**config.mk**
```make
export PLATFORM = asap7
export DESIGN_NAME = spad_tap_accumulator
export DESIGN_NICKNAME = d
export VERILOG_FILES = /design/src/rtl/spad_itof_pkg.sv /design/src/rtl/spad_pulse_sync.sv /design/src/rtl/spad_tap_accumulator.sv
export SDC_FILE = /design/constraint.sdc
export NUM_CORES = 1
export LEC_CHECK = 0
export ABC_AREA = 1
export BUFFER_PORTS_ARGS = -buffer_cell BUFx2_ASAP7_75t_R
export CAP_MARGIN = 20
export CELL_PAD_IN_SITES_DETAIL_PLACEMENT = 0
export CELL_PAD_IN_SITES_GLOBAL_PLACEMENT = 1
export CORE_MARGIN = 2.5
export CORE_UTILIZATION = 45
export CORNER = WC
export DETAILED_ROUTE_END_ITERATION = 12
export PLACE_DENSITY = 0.9
export RECOVER_POWER = 50
export SYNTH_ARGS = -nofsm -noshare
export SYNTH_HDL_FRONTEND = slang
export SYNTH_SLANG_ARGS = --single-unit
```
**constraint.sdc**
```tcl
# times in ps, capacitances in fF
create_clock -name clk -period 610 [get_ports clk]
set_clock_uncertainty 10 [all_clocks]
set_input_delay 91.5 -clock clk [delete_from_list [all_inputs] [get_ports clk]]
set_output_delay 91.5 -clock clk [all_outputs]
set_load 5 [all_outputs]
```
**src/rtl/spad_itof_pkg.sv**
```systemverilog
// spad_itof_pkg
// Shared definitions for the SPAD indirect time-of-flight front end:
//   - spad_state_t : frame FSM states (IDLE, INTEGRATE, HOLD)
//   - SPAD_CNT_W, SPAD_PERIOD, SPAD_N_PERIODS : default block parameters,
//     shared with output_buffer so the memory widths line up
//   - cnt_width()  : counter width helper that never returns zero
// No ports (package).
package spad_itof_pkg;

    typedef enum logic [1:0] {
        IDLE      = 2'd0,
        INTEGRATE = 2'd1,
        HOLD      = 2'd2
    } spad_state_t;

    localparam int unsigned SPAD_CNT_W     = 12;
    localparam int unsigned SPAD_PERIOD    = 16;
    localparam int unsigned SPAD_N_PERIODS = 256;

    // Width needed to hold 0..n-1; a count of 1 still gets a 1-bit register.
    function automatic int unsigned cnt_width(input int unsigned n);
        return (n > 1) ? $clog2(n) : 1;
    endfunction

endpackage

```
**src/rtl/spad_pulse_sync.sv**
```systemverilog
// spad_pulse_sync
// Two-flop synchronizer followed by a rising-edge detector for the
// asynchronous SPAD detection line. Only instantiated when SPAD_SYNC_EN
// is defined in spad_tap_accumulator.
// Ports:
//   clk     in  1  block clock
//   rst_n   in  1  synchronous active-low reset; all flops clear to 0
//   spad_in in  1  raw SPAD detection signal
//   pulse   out 1  one-cycle pulse per rising edge, 2 cycles after sampling
module spad_pulse_sync (
    input  logic clk,
    input  logic rst_n,
    input  logic spad_in,
    output logic pulse
);

    // [0] first sync stage, [1] second sync stage, [2] previous synced value
    logic [2:0] sync_q;

    always_ff @(posedge clk) begin
        if (!rst_n) begin
            sync_q <= '0;
        end else begin
            sync_q <= {sync_q[1:0], spad_in};
        end
    end

    always_comb begin
        pulse = sync_q[1] & ~sync_q[2];
    end

endmodule

```
**src/rtl/spad_tap_accumulator.sv**
```systemverilog
// spad_tap_accumulator
// Two-tap photon accumulator for indirect ToF. Each modulation period of
// PERIOD cycles is split in half: detections in the first half count into
// memory1 (tap 0), the second half into memory2 (tap 1). After N_PERIODS
// periods the frame is held on the outputs until the consumer acks.
// Build option: define SPAD_SYNC_EN to route spad_in through
// spad_pulse_sync (2-flop sync + rising-edge detect, 2-cycle latency);
// otherwise spad_in is taken as synchronous, one count per high cycle.
// Ports:
//   clk       in  1      block clock
//   rst_n     in  1      synchronous active-low reset
//   start     in  1      begin a frame (IDLE, or HOLD together with out_ack)
//   spad_in   in  1      SPAD detection signal
//   out_ack   in  1      consumer has taken the held frame
//   memory1   out CNT_W  tap-0 count, saturating
//   memory2   out CNT_W  tap-1 count, saturating
//   out_valid out 1      high exactly in HOLD
//   busy      out 1      high exactly in INTEGRATE
module spad_tap_accumulator
    import spad_itof_pkg::*;
#(
    parameter int unsigned CNT_W     = SPAD_CNT_W,
    parameter int unsigned PERIOD    = SPAD_PERIOD,
    parameter int unsigned N_PERIODS = SPAD_N_PERIODS
) (
    input  logic             clk,
    input  logic             rst_n,
    input  logic             start,
    input  logic             spad_in,
    input  logic             out_ack,
    output logic [CNT_W-1:0] memory1,
    output logic [CNT_W-1:0] memory2,
    output logic             out_valid,
    output logic             busy
);

    localparam int unsigned PH_W = cnt_width(PERIOD);
    localparam int unsigned PE_W = cnt_width(N_PERIODS);

    localparam logic [PH_W-1:0]  PH_LAST = PH_W'(PERIOD - 1);
    localparam logic [PH_W-1:0]  PH_HALF = PH_W'(PERIOD / 2);
    localparam logic [PE_W-1:0]  PE_LAST = PE_W'(N_PERIODS - 1);
    localparam logic [CNT_W-1:0] CNT_MAX = '1;

    spad_state_t     state;
    spad_state_t     state_next;
    logic [PH_W-1:0] phase_cnt;
    logic [PE_W-1:0] period_cnt;
    logic            event_hit;
    logic            clear_frame;
    logic            frame_end;

`ifdef SPAD_SYNC_EN
    spad_pulse_sync u_pulse_sync (
        .clk     (clk),
        .rst_n   (rst_n),
        .spad_in (spad_in),
        .pulse   (event_hit)
    );
`else
    always_comb begin
        event_hit = spad_in;
    end
`endif

    always_comb begin
        state_next  = state;
        clear_frame = 1'b0;
        busy        = 1'b0;
        out_valid   = 1'b0;
        frame_end   = (phase_cnt == PH_LAST) && (period_cnt == PE_LAST);
        unique case (state)
            IDLE: begin
                if (start) begin
                    state_next  = INTEGRATE;
                    clear_frame = 1'b1;
                end
            end
            INTEGRATE: begin
                busy = 1'b1;
                if (frame_end) begin
                    state_next = HOLD;
                end
            end
            HOLD: begin
                out_valid = 1'b1;
                if (out_ack) begin
                    if (start) begin
                        state_next  = INTEGRATE;
                        clear_frame = 1'b1;
                    end else begin
                        state_next = IDLE;
                    end
                end
            end
            default: state_next = IDLE;
        endcase
    end

    always_ff @(posedge clk) begin
        if (!rst_n) begin
            state      <= IDLE;
            phase_cnt  <= '0;
            period_cnt <= '0;
            memory1    <= '0;
            memory2    <= '0;
        end else begin
            state <= state_next;
            if (clear_frame) begin
                phase_cnt  <= '0;
                period_cnt <= '0;
                memory1    <= '0;
                memory2    <= '0;
            end else if (state == INTEGRATE) begin
                if (phase_cnt == PH_LAST) begin
                    phase_cnt  <= '0;
                    period_cnt <= (period_cnt == PE_LAST) ? '0 : period_cnt + 1'b1;
                end else begin
                    phase_cnt <= phase_cnt + 1'b1;
                end
                // The event is attributed to the window of the current phase,
                // including the last cycle of the frame.
                if (event_hit) begin
                    if (phase_cnt < PH_HALF) begin
                        if (memory1 != CNT_MAX) memory1 <= memory1 + 1'b1;
                    end else begin
                        if (memory2 != CNT_MAX) memory2 <= memory2 + 1'b1;
                    end
                end
            end
        end
    end

endmodule
```
# Word-level counts from Yosys, hierarchy flattened
# Cells that the tools add are included.
# word_totals
regBits,38
input_bits,5
out_inout_bits,26
wordCells,40
# op_classes
n_addsub,4
n_lt_le_gt_ge,1
eq_ne,9
muxes,12
n_bitwise,2
n_reduce_logical,7
# ops
cell,n
$add 12x1->12 const B,2
$ne 12x12->1 const B,2
$add 8x1->8 const B,1
$eq 8x8->1 const B,1
$mux 8,1
$reduce_and 4->1,2
$mux 2,3
$ne 2x2->1 const B,3
$pmux 2 s3,1
$mux 1,5
$add 4x1->4 const B,1
$eq 4x4->1 const B,1
$lt 4x4->1 const B,1
$mux 4,1
$reduce_and 3->1,1
$eq 2x1->1 const B,1
$eq 2x2->1 const B,1
$logic_not 2->1,1
$not 1->1,2
$pmux 1 s2,1
$reduce_and 2->1,1
$reduce_or 2->1,1
$logic_and 1x1->1,1

# Logic depth before layout (Yosys ltp)
# Gate-level depths: netlist of run 1.
# depth
ltp_word,4
ltp_mapped,9
ltp_nobuf,9

# Worst setup path before layout of run 1
# Ideal clock, no wire load.
# synth_path
path_kind,register -> register
from,register state[0]
to,register memory2[0]
setup_time_ps,29.2
arrival_time_ps,358.8
setup_slack_ps,212.0
path_stages_with_launch,9
path_buffers,0
synth_period_minus_slack_ps,398.0
path_cell_list,DFFHQNx1 > INVx3 > NAND3x2 > NOR2x2 > INVx2 > AOI21x1 > INVx4 > AO21x1 > NOR2x2
# synth_between
elab_chain_len,3
word_cells_on_any_way,6
# synth_rtl
element,line_no,source
"start, declared",spad_tap_accumulator.sv:45,spad_state_t state;
"start signal, assigned",spad_tap_accumulator.sv:108,state <= state_next;
$eq 2x2->1 / $logic_not 2->1 (equally long branches),spad_tap_accumulator.sv:72,unique case (state)
$pmux 1 s2,spad_tap_accumulator.sv:72,
$reduce_or 2->1 (no source line),--,
"end signal, assigned",spad_tap_accumulator.sv:127,if (memory2 != CNT_MAX) memory2 <= memory2 + 1'b1;
"end, declared",spad_tap_accumulator.sv:32,"output logic [CNT_W-1:0] memory2,"
# Parallel ways exist; a longest one is shown, timed or not.
# A chain may end at the register's enable or synchronous reset.

# Final worst setup path of run 1
# layout_path
from,register state[0]
to,register memory2[7]
# Same word-level chain as after synthesis.

==> run summary, run 1 <==
Status - complete, no violations
Fin. Hold Viols - 0
CTS Buffer Depth - 2
Post-CTS Setup Bufs - 0
Die Footprint - 177 um^2
Warnings from Yosys - 1
Unique masters post-synth - 30
CTS tree - done
Row count - 30
IO Pins - 31
Clock Latency Late Sink - 80 ps
Placed wire-length estimate - 396 um
Reg clk slew, reported paths - 53 ps
CP required - 682 ps
Min-Delay Path Class - primary input to flop
H-Tree Depth - 2
WL/cell - 1.43 um
Synth top area share - 0.357
Vias - 1925
Detailed router's first-iteration violation count - 18
Inserted Diodes - 0
Min Tclk post-route - 515 ps
Ys flop type - DFFHQNx1
PwrDens - 2840 nW/um^2
Nature of the critical path startpoint - flop
CP Buf/Inv Count - 2
Detail Route Antenna Nets - 0
Remaining DRCs - 0
M4 routed WL - 39 um
CTS resizes - 0
Sequential area share after synthesis - 0.357
Synthesized area - 31.0 um^2
Worst slew pin tran - 244 ps
Core footprint - 66.9 um^2
Nets - 285
TritonRoute pass-1 iters - 4
RD Place Congestion - 0.506
Synth area leaders - DFFHQNx1, NOR2x1, NAND2x1, AOI21x1, INVx1
Critical Path, Cell by Cell - INVx1, OR3x1, NAND2x1, INVx5, AND2x2, AND2x2
Clk sink count - 38
Global-route wire length before repair - 828 um
WL M3 - 229 um
Family with the most delay on the worst path - simple AND/OR/NAND/NOR gates
Syn nets - 250
Slew HR - 0.236
Total Power - 0.0995 mW
GRT Overall Usage - 0.0351
Highest clock rate - 1940 MHz
Reg area - 11.1 um^2
Fillers - 383
CP most frequent cell - AND2x2
Max Slew Vio Count - 0
Hold_buf cts - 0
Clk root buf - BUFx2
RSZ-0062 raised after global routing - no
Uppermost layer routed - M5
GRT overflow - 0
Vias in the first global route - 1859
Post-synthesis cell count - 245
Multi-input logic area - 17.3 um^2
Post-synth ARST share - 0
M2 WL - 202 um
Die width - 13.3 um
CP max stage cell - NAND2x1
Port bufs - 30
Crit path DAT - 587 ps
Drt via density - 5.65
Largest area contributor in the netlist - DFFHQNx1
Yosys reg bits - 38
Die height - 13.3 um
Setup_tns - 0 ps
CP Capture Type - flop
Placed Cells - 333
Mean post-synth cell area - 0.127 um^2
P_leak - 414 nW
CTS buffer count - 5
Crit-path max FO - 19
Share of layout cells above drive strength 1 - 0.299
Worst VDD drop - 677 uV
Crit share post-route - 0.845
Largest net degree at the start of global routing - 20
Max cap viols - 0
Initial Util - 0.464
CP peak stage delay - 118 ps
Setup Viol. Count Final - 0
Finished Layout Cells - 341
Critical Setup Path Class - flop to flop
Area growth, synth to finish - 13.1%
Final WL - 486 um
==> per-layer routing <==
metal  up-vias  GRT usage
M1         842          -
M7           -          0
M2        1002     0.0756
M5           0     0.0104
M4          23     0.0184
M6           0          0
M3          58     0.0665
==> cells by family after synthesis <==
kind of cell    synth area share
xor+xnor                  0.0258
flops                      0.357
buf+inv                   0.0822
compound gates             0.192
simple gates               0.343
==> state kept, by name (all words and copies together) (netlist names) <==
register	count
memory2	12
memory1	12
state	2
phase_cnt	4
period_cnt	8
==> synth_stat cells, types with 4 or more instances <==
library cell and number:
OR3x1 4, NOR2x1 30, INVx1 33, NAND2x2 4, NOR2x2 8, DFFHQNx1 38
OAI21x1 11, XOR2x2 5, INVx2 7, OA21x2 10, AND2x2 7, AND3x1 10
NAND2x1 26, AO21x1 10, AOI21x1 19
==> layout by cell type (no fill, tap or decap), types with 2 or more instances in the layout <==
master / n
AND2x2: 7
AND2x4: 2
AND3x1: 10
AO21x1: 10
AOI211x1: 2
AOI21x1: 19
BUFx2: 36
DFFHQNx1: 38
INVx1: 37
INVx2: 4
INVx3: 2
NAND2x1: 27
NAND2x2: 3
NAND3x1: 3
NOR2x1: 30
NOR2x2: 8
NOR3x1: 3
OA21x2: 10
OAI21x1: 11
OR3x1: 4
XOR2x2: 5
==> power breakdown <==
part / internal, mW / total (mW) / switching [mW]
Combinational: 0.00366 / 0.0108 / 0.00687
Sequential: 0.0584 / 0.0592 / 0.000733
Clock: 0.0100 / 0.0294 / 0.0194
Total: 0.0721 / 0.0995 / 0.0270
==> final timing paths <==
check	from	endpoint	slack, ps	depth (start not counted)
min reg2reg	phase_cnt[1]	phase_cnt[1]	73	1
max	state[0]	memory2[7]	95	6
max reg2reg	state[0]	memory2[7]	95	6
min	rst_n	state[1]	26	2
==> metrics by stage <==
| step | area [um^2] | hold slack, ps | util | setup WS [ps] |
|---|---|---|---|---|
| 4_1_cts | 35.2 | 26.7 | 0.526 | 138 |
| 3_3_place_gp | 34.6 | 70.8 | 0.517 | 151 |
| 5_1_grt | 35.1 | 18.0 | 0.524 | 69.3 |
| 6_report | 35.1 | 25.7 | 0.524 | 94.7 |
| 2_1_floorplan | 31.0 | 69.0 | - | 212 |
| 3_5_place_dp | 34.6 | 74.5 | 0.517 | 144 |
==> cell type report <==
cell class / count / area share
timing repair buffer: 31 / 0.0644
clock inverter: 2 / 0.00415
multi-input combinational: 161 / 0.494
inverter: 43 / 0.0582
tap: 60 / 0.0499
clock buffer: 6 / 0.0137
sequential: 38 / 0.316
==> worst reg2reg max path, stage by stage, from the launching register on <==
cell	delay, ps
DFFHQNx1	110
INVx1	48
OR3x1	64
NAND2x1	118
INVx5	83
AND2x2	56
AND2x2	30
No activity file was read; power rests on OpenSTA's default activity.
==> inputs of run 2 (changes only) <==
--- a/config.mk
+++ b/config.mk
@@ -5,7 +5,7 @@
 export SDC_FILE = /design/constraint.sdc
 export NUM_CORES = 1
 export LEC_CHECK = 0
-export ABC_AREA = 1
+export ABC_AREA = 0
 export BUFFER_PORTS_ARGS = -buffer_cell BUFx2_ASAP7_75t_R
 export CAP_MARGIN = 20
 export CELL_PAD_IN_SITES_DETAIL_PLACEMENT = 0
@@ -14,7 +14,7 @@
 export CORE_UTILIZATION = 45
 export CORNER = WC
 export DETAILED_ROUTE_END_ITERATION = 12
-export PLACE_DENSITY = 0.9
+export PLACE_DENSITY = 0.91
 export RECOVER_POWER = 50
 export SYNTH_ARGS = -nofsm -noshare
 export SYNTH_HDL_FRONTEND = slang
==> constraint.sdc (replaced) <==
# times in ps, capacitances in fF
create_clock -name clk -period 500 [get_ports clk]
set_clock_uncertainty 10 [all_clocks]
set_input_delay 75 -clock clk [delete_from_list [all_inputs] [get_ports clk]]
set_output_delay 75 -clock clk [all_outputs]
set_load 5 [all_outputs]
==> run 2 against run 1 <==
  * First-iteration DRC count increased to 7.1 times the previous value
  * Sequential share of layout area up 2.3 points
  * Die area fell by 2.6%
  * Combinational power down 28%
  * Synthesized area decreased by 4.2%
  * Sequential power rose by 21%
  * Final area down 6.7%
  * Worst setup slack got worse by 52 ps
  * Routed wire length is 18% higher
  * Hold slack got worse by 12 ps
  * Register-to-register slack got worse by 28 ps
  * Largest cell class unchanged
==> run summary, run 2 <==
Status - complete, no violations
CTS buffer count - 5
GRT overflow - 0
Share of layout cells above drive strength 1 - 0.266
Total internal power - 0.0842 mW
Synth top area share - 0.373
XOR/XNOR Fraction of Synth Area - 0.00539
Port bufs - 30
Syn nets - 244
Initial Util - 0.472
CTS Buffer Depth - 2
Post-synthesis cell count - 239
RSZ-0062 raised after global routing - no
CP most frequent cell - INVx1
Critical Setup Path Class - flop to output pin
CP Buf/Inv Count - 3
CTS tree - done
Clk sink count - 38
RD Place Congestion - 0.552
Remaining DRCs - 0
Final WL - 573 um
Post-synth ARST share - 0
Detailed router's first-iteration violation count - 127
Fin. Hold Viols - 0
P_leak - 401 nW
WL/cell - 1.81 um
Nets - 265
Highest clock rate - 2180 MHz
Clock Latency Late Sink - 77 ps
Nature of the critical path startpoint - flop
IO Pins - 31
Die Footprint - 172 um^2
Sw power - 0.0268 mW
Most common cell after layout, fill and taps aside - DFFHQNx1
Clock share of power - 0.287
Global-route wire length before repair - 927 um
Drt via density - 6.82
Simple-gate share of the synthesized area - 0.368
PwrDens - 3400 nW/um^2
Reg clk slew, reported paths - 50 ps
Largest registers - memory1 x12, memory2 x12, period_cnt x8
Worst setup margin - 42.2 ps
Setup_tns - 0 ps
Core footprint - 63.0 um^2
Crit path DAT - 373 ps
Max Slew Vio Count - 0
Die height - 13.1 um
Min Tclk post-route - 458 ps
Synth top cells by count - DFFHQNx1, INVx1, AND3x1
Synth area leaders - DFFHQNx1, AND3x1, OR4x1, OR3x1, INVx1
Most frequent cell after synthesis - DFFHQNx1
Post-synthesis compound-gate area fraction - 0.159
Vias - 2161
Worst slew pin tran - 179 ps
Sw Share - 0.241
Max cap viols - 0
Seq pwr share - 0.643
Mean post-synth cell area - 0.124 um^2
Crit-path max FO - 10
Detail Route Antenna Nets - 0
Largest net degree at the start of global routing - 24
Hold_buf cts - 0
Commonest cells after routing, fill and taps aside - DFFHQNx1, BUFx2, INVx1, AND3x1, OR3x1
CTS resizes - 0
CP max stage cell - DFFHQNx1
Crit share post-route - 0.916
H-Tree Depth - 2
Row count - 29
Inserted Diodes - 0
Ys flop type - DFFHQNx1
Place WS - 74.8 ps
GRT Overall Usage - 0.0397
Warnings from Yosys - 1
Sequential area share after synthesis - 0.373
CP required - 415 ps
Logic gate share of total power - 0.070
Largest family of logic cells by synthesized area - simple AND/OR/NAND/NOR gates
Worst VDD drop - 1090 uV
Synthesized area - 29.7 um^2
Largest area contributor in the netlist - DFFHQNx1
CP peak stage delay - 128 ps
Yosys reg bits - 38
Adder-Cell Fraction of Synth Area - 0
TritonRoute pass-1 iters - 4
CP Capture Type - output pin
Unique masters post-synth - 28
Total Power - 0.111 mW
Die width - 13.1 um
Family with the most delay on the worst path - flip-flops
Min-Delay Path Class - primary input to flop
Placed wire-length estimate - 444 um
Critical Path, Cell by Cell - INVx1, NAND2x1, INVx1, BUFx2
Post-CTS Setup Bufs - 0
Area growth, synth to finish - 10.2%
Setup Viol. Count Final - 0
Vias in the first global route - 1963
Clk root buf - BUFx2
Fin Hold WS - 13.3 ps
Slew HR - 0.441
-- run 2: cell types whose count changed after synthesis, moves of 8 or more --
cell	delta
BUFx2	+15
OR3x1	+14
OR4x1	+15
NAND2x1	-13
AND3x1	+13
NOR2x2	-8
OR5x1	+11
NOR2x1	-25
AOI21x1	-14
OA211x2	+10
-- run 2: logic make-up after synthesis --
family	Yosys count
XOR/XNOR	1
AND/OR/NAND/NOR	111
buffers and inverters	48
flip-flops	38
AO/OA/AOI/OAI	41
-- run 2: stage by stage --
step / util / cell area (um^2) / cells
6_report: 0.520 / 32.7 / 317
5_1_grt: 0.520 / 32.7 / 317
4_1_cts: 0.520 / 32.7 / 317
3_5_place_dp: 0.512 / 32.3 / 311
3_3_place_gp: 0.512 / 32.3 / 311
2_1_floorplan: - / 29.7 / 239
-- run 2: layout make-up --
type                            instances  area (um^2)
Clock buffer                            6        0.481
Fill cell                             367         30.3
Inverter                               30         1.31
Multi-Input combinational cell        153         15.8
Sequential cell                        38         11.1
Tap cell                               58         1.69
Timing Repair Buffer                   32         2.35
-- run 2: power by group through the flow --
stage / logic, mW / clock network [mW] / registers [mW]
CTS: 0.00784 / 0.0327 / 0.0716
detailed placement: 0.00783 / 0 / 0.0747
global route: 0.00823 / 0.0347 / 0.0716
floorplan: 0.00709 / 0 / 0.0743
global placement: 0.00781 / 0 / 0.0747
finish: 0.00779 / 0.0320 / 0.0716
-- run 2: routing by layer --
metal,up-vias,wire length [um],global-route usage
M1,890,-,-
M2,1143,256,0.0932
M3,106,250,0.0689
M4,22,47,0.0178
M5,0,18,0.0140
M6,0,0,0
M7,-,0,0
-- run 2: path summary, 6_finish.rpt --
| check | startpoint | endpoint | slack (ps) | depth (start not counted) |
|---|---|---|---|---|
| max | state[0] | busy | 42 | 4 |
| min | rst_n | state[0] | 13 | 2 |
| max reg2reg | memory1[1] | memory1[7] | 66 | 4 |
| min reg2reg | phase_cnt[2] | phase_cnt[2] | 71 | 1 |
-- run 2: worst register-to-register path: stages (launching register included) --
cell and delay, ps:
DFFHQNx1 109, OR4x1 99, NOR3x1 103, OR4x1 55, AND3x1 36
==> inputs of run 3 (changes only) <==
--- a/config.mk
+++ b/config.mk
@@ -10,7 +10,7 @@
 export CAP_MARGIN = 20
 export CELL_PAD_IN_SITES_DETAIL_PLACEMENT = 0
 export CELL_PAD_IN_SITES_GLOBAL_PLACEMENT = 1
-export CORE_MARGIN = 2.5
+export CORE_MARGIN = 1
 export CORE_UTILIZATION = 45
 export CORNER = WC
 export DETAILED_ROUTE_END_ITERATION = 12
==> run 3 against run 2 <==
  * Combinational power is 5.6% higher
  * Flip-flop and latch count is the same
  * Count of clock-buffer cells in the layout stayed put
  * Routed wire length fell by 9.6%
  * Clock power rose by 13%
  * Sequential power down 0.6%
  * Die area decreased by 40%
  * Hold slack worse by 2.4 ps
  * Via count is 0.23% higher
  * Register-to-register slack barely moved
  * Global-route usage is 2.5 points higher
  * Cell count is 0.95% higher
  * Critical endpoint unchanged
  * Largest power group unchanged
==> run summary, run 3 (synthesis gave the netlist of run 2 again) <==
Max Slew Vio Count - 0
Family with the most delay on the worst path - buffers and inverters
Remaining DRCs - 0
Die height - 10.1 um
Initial Util - 0.469
CP most frequent cell - INVx1
CTS buffer count - 5
CP required - 415 ps
Fillers - 359
Die width - 10.1 um
Crit-path max FO - 20
Detail Route Antenna Nets - 0
CTS tree - done
Detailed router's first-iteration violation count - 67
Setup Viol. Count Final - 0
Reg clk slew, reported paths - 53 ps
Commonest cells after routing, fill and taps aside - DFFHQNx1, BUFx2, INVx1, AND3x1, OR3x1
Crit path DAT - 382 ps
Critical Path, Cell by Cell - BUFx3, INVx1, NAND2x1, INVx1, BUFx2
Worst VDD drop - 965 uV
Share of layout cells above drive strength 1 - 0.275
Worst R2R Setup Slack - 65 ps
Hold_sp - rst_n
Hold_buf cts - 0
Worst Hold Depth - 2
Slew HR - 0.440
RSZ-0062 raised after global routing - no
CP peak stage delay - 89 ps
P_leak - 404 nW
Nets - 266
Finished Core Util - 0.520
GRT Overall Usage - 0.0651
Drt via density - 6.77
WHS Endpoint - state[0]
Min Tclk post-route - 467 ps
PwrDens - 3510 nW/um^2
Placed wire-length estimate - 394 um
CTS Buffer Depth - 2
Clk root buf - BUFx2
Global-route wire length before repair - 874 um
Vias in the first global route - 2058
CP max stage cell - DFFHQNx1
Post-CTS Setup Bufs - 0
Most common cell after layout, fill and taps aside - DFFHQNx1
Row count - 29
CP Capture Type - output pin
CTS resizes - 0
GRT overflow - 0
Vias - 2166
H-Tree Depth - 2
Finished Layout Cells - 320
Core footprint - 63.4 um^2
Largest net degree at the start of global routing - 21
Clk sink count - 38
Crit share post-route - 0.934
IO Pins - 31
Final WL - 518 um
Inserted Diodes - 0
Max cap viols - 0
TritonRoute pass-1 iters - 4
Placed Cells - 312
R2R Path Start - memory1[1]
Fin. Hold Viols - 0
Critical Setup Path Class - flop to output pin
Status - complete, no violations
RD Place Congestion - 0.550
Reg2reg path depth - 4
WL/cell - 1.62 um
Highest clock rate - 2140 MHz
Setup_tns - 0 ps
Clock Latency Late Sink - 80 ps
Worst slew pin tran - 179 ps
Nature of the critical path startpoint - flop
RR Endpoint - memory1[7]
CP Buf/Inv Count - 4
Die Footprint - 103 um^2
Area growth, synth to finish - 10.9%
Min-Delay Path Class - primary input to flop
Port bufs - 30
Largest registers - memory1 x12, memory2 x12, period_cnt x8
-- run 3: worst reg2reg max path, stage by stage, from the launching register on --
cell and delay (ps):
DFFHQNx1 112, OR4x1 101, NOR3x1 103, OR4x1 55
AND3x1 37
-- run 3: metrics by stage --
step                      hold WS, ps  total power, mW  instance area [um^2]  setup WS (ps)
final                            10.9            0.116                  33.0           33.1
after floorplan                  68.7           0.0814                  29.7           86.2
after global placement           72.8           0.0825                  32.3           79.5
after global routing             3.10            0.118                  33.0           8.68
after CTS                        7.39            0.116                  33.0           8.75
after detailed placement         72.9           0.0825                  32.3           72.9
-- run 3: power by group --
part | total [mW] | switching, mW | internal [mW]
registers | 0.0712 | 0.000373 | 0.0708
clock network | 0.0361 | 0.0238 | 0.0122
logic | 0.00823 | 0.00531 | 0.00263
total | 0.116 | 0.0295 | 0.0856
-- run 3: cell type report --
class,instances,area (um^2),share of cell area
Tap cell,58,1.69,0.0513
Sequential cell,38,11.1,0.336
Clock buffer,6,0.481,0.0146
Clock inverter,2,0.146,0.00442
Multi-Input combinational cell,153,15.8,0.480
Timing Repair Buffer,33,2.42,0.0734
Inverter,30,1.31,0.0398
-- run 3: worst max-delay path by stage --
stage,from,to,cells after the start
4_1_cts,state[0],busy,5
3_5_place_dp,memory1[1],memory1[7],4
3_3_place_gp,memory1[1],memory1[7],4
5_1_grt,state[0],busy,5
2_1_floorplan,memory1[1],memory1[10],6
6_report,state[0],busy,5
-- run 3: metal layers --
metal	vias up	track usage	wire [um]
M5	0	0.0245	21
M7	-	0	0
M4	22	0.0264	52
M6	0	0	0
M2	1132	0.154	220
M1	894	-	-
M3	118	0.115	224
